<file path="src/rtl/perf_bcd_conv.sv">
// -----------------------------------------------------------------------------
// perf_bcd_conv
//
// Sequential binary-to-BCD converter (shift-add-3 / double dabble) for the TSP
// performance score. It sits between tsp.performance and the seg7 digit
// drivers and produces DIGITS packed BCD nibbles plus an overflow flag, using
// one W-cycle iterative pass instead of combinational /10 %10 chains.
//
// Build option:
//   BCD_SATURATE_EN  defined   -> on overflow bcd_out is forced to all 9s
//                    undefined -> bcd_out is in_value mod 10**DIGITS
//   The overflow flag is produced identically in both builds.
//
// Parameters:
//   W        width of the unsigned binary input (at most 64)
//   DIGITS   number of BCD output digits
//
// Ports:
//   clk        system clock
//   rst        synchronous, active-high reset
//   in_valid   in_value is valid; accepted when in_valid && in_ready
//   in_ready   converter can accept a new value (IDLE or DONE)
//   in_value   unsigned binary value to convert
//   out_valid  one-cycle pulse, high while bcd_out/overflow show a new result
//   bcd_out    packed BCD, [3:0] = ones; holds the last result
//   overflow   last result's in_value >= 10**DIGITS; holds with bcd_out
// -----------------------------------------------------------------------------
module perf_bcd_conv #(
    parameter int W      = 32,
    parameter int DIGITS = 5
) (
    input  logic                  clk,
    input  logic                  rst,
    input  logic                  in_valid,
    output logic                  in_ready,
    input  logic [W-1:0]          in_value,
    output logic                  out_valid,
    output logic [4*DIGITS-1:0]   bcd_out,
    output logic                  overflow
);

    localparam int BW = 4 * DIGITS;
    localparam int CW = (W > 1) ? $clog2(W) : 1;

    function automatic logic [63:0] pow10(input int n);
        logic [63:0] p;
        p = 64'd1;
        for (int i = 0; i < n; i++) begin
            p = p * 64'd10;
        end
        return p;
    endfunction

    localparam logic [63:0] LIMIT = pow10(DIGITS);

    // Add 3 to every nibble that is 5 or more, so the following left shift
    // carries correctly into the next decimal digit.
    function automatic logic [BW-1:0] add3(input logic [BW-1:0] s);
        logic [BW-1:0] r;
        r = s;
        for (int i = 0; i < DIGITS; i++) begin
            if (s[4*i +: 4] >= 4'd5) begin
                r[4*i +: 4] = s[4*i +: 4] + 4'd3;
            end
        end
        return r;
    endfunction

`ifdef BCD_SATURATE_EN
    function automatic logic [BW-1:0] saturate(input logic [BW-1:0] raw,
                                               input logic          ovf);
        return ovf ? {DIGITS{4'h9}} : raw;
    endfunction
`endif

    typedef enum logic [1:0] {
        IDLE  = 2'd0,
        SHIFT = 2'd1,
        DONE  = 2'd2
    } state_t;

    state_t          state_q, state_d;
    logic [W-1:0]    shreg_q, shreg_d;
    logic [BW-1:0]   scratch_q, scratch_d;
    logic [CW-1:0]   cnt_q, cnt_d;
    logic            ovf_q, ovf_d;
    logic [BW-1:0]   bcd_q, bcd_d;
    logic            ovf_out_q, ovf_out_d;

    logic            accept;
    logic [BW-1:0]   scratch_adj;
    logic [BW-1:0]   scratch_sh;

    // One double-dabble step: adjust, then shift the input MSB into the
    // scratch LSB. The top nibble's carry-out is dropped, which makes the
    // raw result in_value mod 10**DIGITS.
    always_comb begin
        scratch_adj = add3(scratch_q);
        scratch_sh  = {scratch_adj[BW-2:0], shreg_q[W-1]};
    end

    assign in_ready  = (state_q != SHIFT);
    assign accept    = in_valid && in_ready;
    assign out_valid = (state_q == DONE);
    assign bcd_out   = bcd_q;
    assign overflow  = ovf_out_q;

    always_comb begin
        state_d   = state_q;
        shreg_d   = shreg_q;
        scratch_d = scratch_q;
        cnt_d     = cnt_q;
        ovf_d     = ovf_q;
        bcd_d     = bcd_q;
        ovf_out_d = ovf_out_q;

        case (state_q)
            IDLE, DONE: begin
                if (accept) begin
                    state_d   = SHIFT;
                    shreg_d   = in_value;
                    scratch_d = '0;
                    cnt_d     = CW'(W - 1);
                    ovf_d     = (64'(in_value) >= LIMIT);
                end else begin
                    state_d = IDLE;
                end
            end
            SHIFT: begin
                scratch_d = scratch_sh;
                shreg_d   = shreg_q << 1;
                if (cnt_q == '0) begin
                    // Last shift: the result lands in the output registers
                    // on the same edge that enters DONE, so bcd_out and
                    // out_valid line up.
                    state_d   = DONE;
`ifdef BCD_SATURATE_EN
                    bcd_d     = saturate(scratch_sh, ovf_q);
`else
                    bcd_d     = scratch_sh;
`endif
                    ovf_out_d = ovf_q;
                end else begin
                    cnt_d = cnt_q - 1'b1;
                end
            end
            default: begin
                state_d = IDLE;
            end
        endcase
    end

    always_ff @(posedge clk) begin
        if (rst) begin
            state_q   <= IDLE;
            shreg_q   <= '0;
            scratch_q <= '0;
            cnt_q     <= '0;
            ovf_q     <= 1'b0;
            bcd_q     <= '0;
            ovf_out_q <= 1'b0;
        end else begin
            state_q   <= state_d;
            shreg_q   <= shreg_d;
            scratch_q <= scratch_d;
            cnt_q     <= cnt_d;
            ovf_q     <= ovf_d;
            bcd_q     <= bcd_d;
            ovf_out_q <= ovf_out_d;
        end
    end

endmodule

</file>
<file path="config.mk">
export PLATFORM = asap7
export DESIGN_NAME = perf_bcd_conv
export DESIGN_NICKNAME = d
export VERILOG_FILES = /design/src/rtl/perf_bcd_conv.sv
export SDC_FILE = /design/constraint.sdc
export NUM_CORES = 1
export LEC_CHECK = 0
export ABC_CLOCK_PERIOD_IN_PS = 310
export BUFFER_PORTS_ARGS = -buffer_cell BUFx4_ASAP7_75t_R
export CORE_MARGIN = 1
export CORE_UTILIZATION = 45
export CORNER = BC
export CTS_CLUSTER_SIZE = 8
export DETAILED_ROUTE_END_ITERATION = 10
export GPL_TIMING_DRIVEN = 0
export MAX_ROUTING_LAYER = M5
export PLACE_DENSITY = 0.66
export SYNTH_ARGS = -nofsm -noshare
export SYNTH_HDL_FRONTEND = slang
export SYNTH_SLANG_ARGS = --single-unit
</file>
<file path="constraint.sdc">
# times in ps, capacitances in fF
create_clock -name clk -period 310 [get_ports clk]
set_clock_uncertainty 15 [all_clocks]
set_input_delay 15.5 -clock clk [delete_from_list [all_inputs] [get_ports clk]]
set_output_delay 15.5 -clock clk [all_outputs]
set_load 0.5 [all_outputs]
</file>
# Word level (Yosys, flattened, before mapping)

Index checks and enable logic that the tools add are counted.

Add/sub/neg operators: 6
Order comparisons: 6
Eq/ne operators: 6
Muxes and demuxes: 15
Reduce and logical (&&, ||, !) cells: 9

Operator list:

| cell                   | count |
|---|---|
| $pmux W32 S2           | 1 |
| $pmux W20 S2           | 1 |
| $ge A32 B17 Y1 const B | 1 |
| $mux W32               | 1 |
| $ge A4 B3 Y1 const B   | 5 |
| $mux W20               | 1 |
| $add A4 B2 Y4 const B  | 4 |
| $mux W4                | 4 |
| $mux W5                | 2 |
| $pmux W5 S2            | 1 |
| $ne A2 B2 Y1 const B   | 3 |
| $reduce_and A2 Y1      | 3 |
| $logic_not A5 Y1       | 1 |
| $sub A5 B1 Y5 const B  | 1 |
| $pmux W2 S2            | 1 |
| $add A3 B2 Y3 const B  | 1 |
| $mux W3                | 1 |
| $reduce_and A3 Y1      | 1 |
| $eq A2 B1 Y1 const B   | 1 |
| $eq A2 B2 Y1 const B   | 1 |
| $logic_not A2 Y1       | 1 |
| $mux W2                | 1 |
| $ne A2 B1 Y1 const B   | 1 |
| $reduce_bool A2 Y1     | 1 |
| 3 further kinds        | 3 |

Flip-flop bits (word level): 81
Output and inout port bits: 23
Logic and storage cells: 49

# Longest topological paths before layout

Gate-level depths: netlist (run 1).

Depth after elaboration: 4
Mapped depth: 8

# Least setup slack after synthesis (run 1)

Ideal clock, no wire load.

Kind: register to register
Start point: reg state_q[0]
End point: reg scratch_q[4]
Arrival: 152.4 ps
Required time: 280.0 ps
Slack: 127.5 ps
Stages on the path, launching flop included: 8
Clock period less this slack: 182.5 ps
Path through: DFFHQNx1 -> BUFx6f -> AND2x4 -> AO21x1 -> BUFx3 -> BUFx3 -> OAI22x1 -> AND2x2

Cells in the longest elaborated chain, start to end: 4

Ends and longest elaborated chain:

| what                                                                       | RTL line | RTL |
|---|---|---|
| start: declaration                                                         | 82       | `state_t state_q, state_d;` |
| start signal: assignment                                                   | 163      | `state_q <= state_d;` |
| $eq A2 B2 Y1 (tied with other cells)                                       | 117      | `case (state_q)` |
| $reduce_or A2 Y1 / $logic_and A1 B1 Y1 (equally long branches)             | 117, 103 |  |
| $ne A2 B2 Y1 (no source line) / $reduce_bool A2 Y1 (equally long branches) | n/a      |  |
| $reduce_and A2 Y1 (no source line)                                         | n/a      |  |
| end signal: assignment                                                     | 165      | `scratch_q <= scratch_d;` |
| end: declaration                                                           | 84       | `logic [BW-1:0] scratch_q, scratch_d;` |

Parallel ways exist; a longest one is shown, timed or not.
A chain may end at the register's enable or synchronous reset.

# Worst setup path in the final report (run 1)

Start point: reg state_q[0]
End point: out in_ready

Cells in the longest elaborated chain, start to end: 1

Ends and longest elaborated chain:

| what             | RTL line | RTL |
|---|---|---|
| $ne A2 B1 Y1     | 102      | `assign in_ready = (state_q != SHIFT);` |
| end: declaration | 35       | `output logic in_ready,` |

No other way between the ends.

==> reports/summary.md, run 1 <==
The flow ran to the end, and the final reports show no timing, DRC or antenna violations. The run gives 73.53% as the worst slew margin relative to its limit. For the total vias in the final route, the log shows 4396. The via count of the first global-routing pass is 4247. The critical path capture point type was an output port. Registers are responsible for 48.6% of the overall power.

After synthesis, the largest family of logic cells by area is compound AO/OA/AOI/OAI gates. The run gives 0 ps as the final-layout setup total negative slack. Number of maximum-capacitance violations: 0. The number of cells on the worst reg-to-reg path is 8. For the total of warnings raised by yosys, the log shows 1. The count of buffer and inverter cells on the critical path is 6. The run gives 130.4 um^2 as the core area. The tree is rooted in a BUFx4_ASAP7_75t_R. In the synthesized netlist the dominant register cell turns out to be DFFHQNx1_ASAP7_75t_R. The logs give 31.38 um^2 for the multi-input logic area and 0 for the post-cts resize count. The count of filler cells inserted in the layout came out at 667. The sequential cells in the finished layout cover a total of 23.62 um^2.

The setup path with the least slack is of type flip-flop to output port. The worst register-to-register path has a setup slack of 112 ps. The biggest cell delay along the critical path was 40 ps.

The HPWL after detailed placement is 862.1 um. The number of logic stages on the critical path including buffering was 7; the worst slack on hold paths was 3.406 ps. The count of antenna-violating nets left after detailed routing was 0; the leftover overflow at the end of global routing was 0. Setup repair after global routing left no endpoint under its margin.

The endpoint of the most critical register-to-register path was scratch_q[11]. The number of vias per cell was 6.671. The number of placed I/O pins was 58.

Of the total power, the clock network draws 28.0%. Counting flops and latches in the post-synthesis netlist gives 81. For the final hold violation count, the log shows 0. The dominant cell type by area after synthesis was DFFHQNx1_ASAP7_75t_R.

The H-tree was split into 3 levels. For the pin with the worst max-slew slack, the measured transition is 84.72 ps. The worst-case IR drop observed on VDD is 4.021 mV.

Final critical-path required period: 239.6 ps. The first detailed-routing pass took 4 iterations. Traced cell by cell, the critical path runs through BUFx6f, INVx4, AND2x4, INVx2, BUFx4f, BUFx4f, BUFx4. The die extent in y came out at 13.54 um. At the end of routability-driven placement, the weighted congestion stood at 0.5482. The worst hold path belongs to the class primary input to flip-flop.

The run gives 11.18% as the total routing resource utilization after global routing. The number of instances in the synthesized netlist is 434. Internal power comes to 0.6772 mW.

For this run, design rule violations remaining after detail routing come to 0. In this run the mean area of a mapped cell was 0.1380 um^2. The worst hold path begins at rst. On the critical path, the stage with the largest delay is an instance of DFFHQNx1_ASAP7_75t_R. STA puts the critical path data arrival time at 209 ps.

In this run, the number of DRC markers left after iteration 0 of detailed routing was 109. Setup violations remaining at the end of the flow were counted as 0. Clock-pin slew was measured on the worst setup and hold paths at 19 ps.

The total die area was 183.2 um^2; the fraction of power spent switching nets was 28.07%. Entering global routing, the biggest net connects 14 pins. Share of the synthesized area in compound gates (AO/OA/AOI/OAI): 32.64%.

The routed design has 1231 um of wire. In this run the tool buffered the top-level ports with 56 buffer cells. In the post-synthesis netlist, the biggest area contributors are DFFHQNx1_ASAP7_75t_R (39%), AOI211x1_ASAP7_75t_R (11%), OA211x2_ASAP7_75t_R (9.5%).

Summed over all cells, the static leakage comes to 44.65 nW. STA classifies the critical path startpoint as a flip-flop. The most used standard cell by instance count after synthesis is DFFHQNx1_ASAP7_75t_R. By count the netlist is led by DFFHQNx1_ASAP7_75t_R (81), NAND2x1_ASAP7_75t_R (50), OA211x2_ASAP7_75t_R (49). Counting stages on the worst path, the most repeated cell is BUFx4f_ASAP7_75t_R. The data required time of the worst path is 280 ps. The kind of cell adding the most delay to the critical path is buffers and inverters. The buffer count from post-CTS setup fixing is 0, and the synthesized cell area is 59.90 um^2. The relative area change from synthesis to final layout is 24.95%. In the finished design, the share of the clock period the worst path needs comes to 77.28%.

The synthesized netlist devotes 0% of its cell area to adder and majority cells. The number of antenna diodes in the final layout is 0. The netlist uses 31 different library cells.

In this run the deepest clock path goes through 2 buffers. In this run the power spent charging and discharging nets is 0.2643 mW. In this run the worst setup path begins at state_q[0]. The effective utilization at floorplan was 45.92%; the sequential share of the synthesized area was 39.44%.

The xor/xnor cell area share of the yosys netlist was 1.607%; the average wire per cell in the routed design was 1.868 um. The maximum fanout count along the critical path works out to 10. The number of hold buffers added after CTS is 69. TritonCTS built the clock tree.

The area share of the leading cell type in the synthesized netlist is 39.44%, and the post-synthesis async set-or-reset flop share is 0%. Of the cells placed in the final design, the portion with a size suffix greater than 1 is 47.65%. Power spread over the standard cell area amounts to 12580 nW/um^2. The number of rows created at floorplan was 42. The combinational fraction of design power came out at 23.4%. The final number of max-transition violations was 0. The net total in the final layout came out at 605. The fmax is 4.174 GHz.

The tools report the worst setup path endpoint as in_ready. The later pin in the worst-skew pair is clocked with a latency of 48 ps. TritonCTS created 9 clock buffers. The worst register-to-register path begins at state_q[0]. The first global-routing pass estimated 1969 um of wire. The basic-gate share of the synthesized area counting and, or, nand and nor cells was 18.14%; the clock sink total was 81. The horizontal extent of the die is 13.54 um, and the net count after synthesis is 469.
cell families after synthesis:
kind of cell / count (synthesis)
simple gates: 117
flops: 81
compound gates: 153
xor+xnor: 6
buf+inv: 77
routing by layer:
| metal | vias up | wire, um | GRT usage, % | part of all wire (%) |
|---|---|---|---|---|
| M7 | - | 0 | - | 0 |
| M6 | 0 | 0 | - | 0 |
| M5 | 0 | 55 | 3.578 | 4.5 |
| M4 | 43 | 67 | 1.921 | 5.4 |
| M3 | 181 | 593 | 16.73 | 48 |
| M2 | 2363 | 515 | 19.71 | 42 |
| M1 | 1809 | - | - | - |
registers in the layout, indices dropped and copies added (netlist names):
register / cells
shreg_q: 32
overflow: 1
ovf_q: 1
scratch_q: 20
bcd_out: 20
state_q: 2
cnt_q: 5
layout make-up:
cell class                 instances  area share, %
multi-input combinational        276          41.92
sequential                        81          31.56
timing repair buffer             125          14.36
buffer                            34          3.955
tap                               84          3.273
inverter                          43          2.591
clock buffer                      12          1.948
clock inverter                     4         0.3896
worst min-delay path: stages:
cell                  delay [ps]
BUFx2_ASAP7_75t_R             10
BUFx2_ASAP7_75t_R             18
BUFx2_ASAP7_75t_R             25
AOI211x1_ASAP7_75t_R           9
cells in the final DEF (no fill, tap or decap), drive strengths merged:
cell type	n
AND2	19
AND3	7
AND4	2
AND5	1
AO21	25
AO32	5
AOI21	13
AOI211	36
AOI22	1
AOI221	2
BUF	171
DFFHQN	81
INV	47
NAND2	50
NOR2	7
OA21	11
OA211	49
OAI21	1
OAI22	10
OR2	10
OR3	10
OR4	11
XNOR2	5
XOR2	1
worst min-delay path by stage:
stage	slack [ps]	cells after the start	end
after global routing	3	4	shreg_q[30]
after floorplan	15	3	shreg_q[0]
after detailed placement	24	1	shreg_q[20]
final	3	4	shreg_q[12]
after CTS	1	4	shreg_q[12]
after global placement	24	1	shreg_q[18]
through the flow:
stage	setup WS (ps)	instance area, um^2	instances	utilization (%)	power, mW
detailed placement	112.0	68.06	574	52.18	0.6736
floorplan	127.5	59.89	434	-	0.6221
finish	70.44	74.84	659	57.38	0.9415
global placement	113.7	68.06	574	52.18	0.6729
global route	62.38	74.84	659	57.38	0.9692
CTS	69.82	74.84	659	57.38	0.9471
power by group through the flow:
stage	Clock (mW)	Sequential, mW	Combinational (mW)
6_report	0.264	0.458	0.220
5_1_grt	0.280	0.459	0.230
4_1_cts	0.268	0.458	0.221
3_5_place_dp	0	0.472	0.201
3_3_place_gp	0	0.472	0.201
2_1_floorplan	0	0.470	0.153
No activity file was read; power rests on OpenSTA's default activity.
==> inputs of run 2 (changes only) <==
--- a/config.mk
+++ b/config.mk
@@ -5,7 +5,8 @@
 export SDC_FILE = /design/constraint.sdc
 export NUM_CORES = 1
 export LEC_CHECK = 0
-export ABC_CLOCK_PERIOD_IN_PS = 310
+export ABC_AREA = 1
+export ABC_CLOCK_PERIOD_IN_PS = 220
 export BUFFER_PORTS_ARGS = -buffer_cell BUFx4_ASAP7_75t_R
 export CORE_MARGIN = 1
 export CORE_UTILIZATION = 45
@@ -14,7 +15,7 @@
 export DETAILED_ROUTE_END_ITERATION = 10
 export GPL_TIMING_DRIVEN = 0
 export MAX_ROUTING_LAYER = M5
-export PLACE_DENSITY = 0.66
+export PLACE_DENSITY = 0.68
 export SYNTH_ARGS = -nofsm -noshare
 export SYNTH_HDL_FRONTEND = slang
 export SYNTH_SLANG_ARGS = --single-unit
==> constraint.sdc (replaced) <==
# times in ps, capacitances in fF
create_clock -name clk -period 220 [get_ports clk]
set_clock_uncertainty 15 [all_clocks]
set_input_delay 11 -clock clk [delete_from_list [all_inputs] [get_ports clk]]
set_output_delay 11 -clock clk [all_outputs]
set_load 0.5 [all_outputs]
==> reports/summary.md, run 2 <==
The start-to-end type of the worst setup path was flip-flop to output port. The non-filler instance count after layout is 787 (+19%). The number of maximum-capacitance violations is 0 (unchanged), and the flip-flop count of the largest register, all copies and words added is 32 (unchanged). The logs give 72.45 um^2 (+6.4%) for the placed cell area and 46.56% (+0.64 points) for the effective utilization at floorplan. The clock period could shrink to 205.6 ps. The worst hold path begins at in_valid. The run gives 3 (unchanged) as the H-tree depth. The worst register-to-register path begins at state_q[0]. The final-layout setup total negative slack was 0 ps (unchanged).

The dominant cell type by area after synthesis was DFFHQNx1_ASAP7_75t_R. The number of instances in the synthesized netlist is 507 (+17%), and the slew at the pin with the worst max-slew slack is 54.16 ps (-30.56 ps). Static timing analysis puts the maximum clock frequency at 4.864 GHz. The insertion delay to the later sink of the worst-skew pair is 48 ps (about the same), and the share of the cycle needed by the critical path after routing is 93.46%.

The M3 layer wire length in the routed design came out at 636 um (+7.3%). The endpoint of the most critical register-to-register path is shreg_q[18]. The maximum fanout count along the critical path was 10 (unchanged). The net count after synthesis was 542 (+16%). The total vias in the final route was 4752 (+8.1%). The horizontal extent of the die came out at 13.95 um (+3.0%). For the number of buffers inserted during clock tree synthesis, the log shows 9 (unchanged).

The port buffer count was 56 (unchanged); the hold-critical path depth was 5 (+1). The xor/xnor cell area share of the yosys netlist came out at 1.249% (-0.36 points). The die extent in y is 13.95 um (+3.0%). The largest voltage drop on the vdd net came out at 5.440 mV (+35%). The final number of max-transition violations was 0 (unchanged). The root buffer selected by CTS was BUFx4_ASAP7_75t_R. The run gives 0 (unchanged) as the number of antenna cells inserted. The average footprint of a synthesized cell is 0.1267 um^2 (-8.2%).

The core area came out at 137.9 um^2 (+5.7%). The global-route wire length before repair was 2124 um (+7.9%). TritonCTS built the clock tree.

The number of vias per cell works out to 6.038 (-9.5%). The most used standard cell by instance count after synthesis is NAND2x1_ASAP7_75t_R. The basic-gate share of the synthesized area counting and, or, nand and nor cells is 24.00% (+5.9 points). Counting flops per register, the top entry is shreg_q. The relative area change from synthesis to final layout was 29.15%. The library cell used most frequently in the layout, excluding fill and tap cells, is BUFx2_ASAP7_75t_R. Share of the synthesized area in compound gates (AO/OA/AOI/OAI): 28.51% (-4.1 points). The run gives 0.5433 (-0.89%) as the routability congestion estimate from global placement. The pin count of the biggest net entering global routing is 15 (+1). The worst reg-to-reg path cell count was 9 (+1). The clock sink total is 81 (unchanged).

The cell area power density was 16460 nW/um^2 (+31%). The run gives 0 (unchanged) as the post-cts resize count. By area, the combinational part of the netlist is dominated by compound AO/OA/AOI/OAI gates. The adder and majority cell fraction of the synthesized area works out to 0% (unchanged).

The class of the most critical hold timing path was primary input to flip-flop. The tools report the cell total after placement as 649 (+13%). The tools report the end point of the worst hold path as cnt_q[4].

The final hold violation count is 0 (unchanged), and the sum of M4 wire segment lengths after detailed routing is 60 um (-10%). The distinct cell type count after synthesis is 26 (-16%). The total routing resource utilization after global routing came out at 10.95% (-0.23 points). The top cell types in the final layout, fill and taps aside, are BUFx2_ASAP7_75t_R (137), NAND2x1_ASAP7_75t_R (100), DFFHQNx1_ASAP7_75t_R (81). The tools report the first-pass iteration count of the detailed router as 2 (-2).

The area share of the leading cell type in the synthesized netlist was 36.78% (-2.7 points). The average wire per cell in the routed design was 1.596 um (-15%). For the half-perimeter wire length of the detailed placement result, the log shows 876.2 um (+1.6%). The maximum clock insertion buffer count was 2 (unchanged); the detailed router's first-iteration violation count was 59 (-46%). The run gives 524 um (+1.7%) as the sum of routed wire segments on M2.

The share of cells above drive strength 1 works out to 41.94% (-5.7 points). The total die area is 194.5 um^2 (+6.1%). For the via count of the first global-routing pass, the log shows 4767 (+12%).

The synthesized cell area came out at 64.23 um^2 (+7.2%). The run finished with clean final reports. The run gives 83.08% (+9.5 points) as the worst slew margin relative to its limit. The number of DRC violations after detailed routing was 0 (unchanged). The leftover overflow at the end of global routing is 0 (unchanged).

In the synthesized netlist the dominant register cell turns out to be DFFHQNx1_ASAP7_75t_R. The run gives 0 (unchanged) as the count of antenna-violating nets left after detailed routing. The count of filler cells inserted in the layout was 752 (+13%); the post-synthesis async set-or-reset flop share was 0% (unchanged).

The leakage power total is 50.34 nW (+13%), and the worst reg-to-reg setup slack is 16 ps (-95 ps). After synthesis, the most frequently instantiated cells are NAND2x1_ASAP7_75t_R (100), DFFHQNx1_ASAP7_75t_R (81), INVx1_ASAP7_75t_R (64). Sorting the synthesized cells by area gives the leading types as DFFHQNx1_ASAP7_75t_R (37%), NAND2x1_ASAP7_75t_R (14%), AOI21x1_ASAP7_75t_R (7.8%). The final non-filler cell area was 82.95 um^2 (+11%). The worst setup path is captured at an output port.

The total of warnings raised by yosys is 1 (unchanged). The clock transition time at the flip-flop clock pins of the worst setup and hold paths is 18 ps (about the same), and the register bit count reported by yosys is 81 (unchanged). For the sequential share of the synthesized area, the log shows 36.78% (-2.7 points). The tools report the data required time of the worst path as 194 ps (-86 ps).

The worst setup path is launched from a flip-flop. The final count of negative-setup-slack endpoints came out at 0 (unchanged). The tools report the number of placed I/O pins as 58 (unchanged). The number of rows created at floorplan came out at 43 (+2.4%).

The run gives 732 (+21%) as the net total in the final layout. For the arrival time of the worst setup path, the log shows 180 ps (-29 ps). The total wire length is 1256 um (+2.0%). Setup repair after global routing left no endpoint under its margin.
==> run 2: cell types whose count changed after synthesis, sizes merged, moves of 17 or more <==
cell,change
AOI21,+30
INV,+23
AOI211,-35
OA21,+33
NAND2,+54
NOR2,+37
AOI221,+17
OA211,-49
OAI21,+21
==> run 2: how the worst max path moves through the flow <==
stage / from / end / slack [ps]
2_1_floorplan: cnt_q[1] / bcd_out[10] / 40
3_3_place_gp: cnt_q[1] / bcd_out[6] / 29
3_5_place_dp: cnt_q[1] / bcd_out[11] / 27
4_1_cts: state_q[0] / in_ready / 2
5_1_grt: state_q[0] / in_ready / 7
6_report: state_q[0] / in_ready / 14
==> run 2: repair_timing <==
item                                   4_1_cts  5_1_grt
setup buffers                                0        4
setup endpoints to repair                    1        1
pin swaps                                    0        1
hold buffers                               120        0
endpoints found under the hold margin       61        0
==> run 2: logic make-up (layout without fill, tap and decap cells) <==
kind of cell    after synthesis  count (layout)
simple gates                171             171
buf+inv                      99             293
xor+xnor                      5               5
compound gates              151             151
flops                        81              81
==> run 2: metrics by stage <==
step | setup WS, ps | hold slack (ps) | util, % | total power, mW
floorplan | 39.87 | -1.232 | - | 0.9153
global placement | 28.57 | 17.83 | 52.53 | 0.9790
detailed placement | 26.72 | 18.05 | 52.53 | 0.9807
CTS | 2.399 | 1.200 | 59.88 | 1.362
global route | 7.439 | 1.532 | 60.14 | 1.402
finish | 14.39 | 3.835 | 60.14 | 1.365
==> run 2: power breakdown <==
part	internal (mW)	switching [mW]	leakage [nW]	total, mW
combinational	0.198	0.199	36.1	0.397
sequential	0.610	0.0236	13.2	0.634
clock	0.141	0.194	1.09	0.335
==> run 2: final cells by class <==
cell class	count	area [um^2]	area share, %
multi-input combinational	327	34.53	41.62
sequential	81	23.62	28.48
timing repair buffer	180	14.81	17.86
buffer	32	3.062	3.691
inverter	66	2.931	3.533
tap	86	2.508	3.023
clock buffer	13	1.341	1.617
clock inverter	2	0.1458	0.1758
==> run 2: layer usage <==
layer | vias to the layer above | track usage (%) | share of wire (%)
M7 | - | - | 0
M6 | 0 | - | 0
M5 | 0 | 2.875 | 2.7
M4 | 34 | 2.185 | 4.8
M3 | 149 | 17.67 | 51
M2 | 2547 | 18.06 | 42
M1 | 2022 | - | -
==> run 2: worst max-delay path: stages, from the launching register on <==
cell	delay (ps)
DFFHQNx1_ASAP7_75t_R	40
BUFx6f_ASAP7_75t_R	18
INVx3_ASAP7_75t_R	7
NAND2x2_ASAP7_75t_R	18
BUFx4f_ASAP7_75t_R	25
BUFx4_ASAP7_75t_R	21
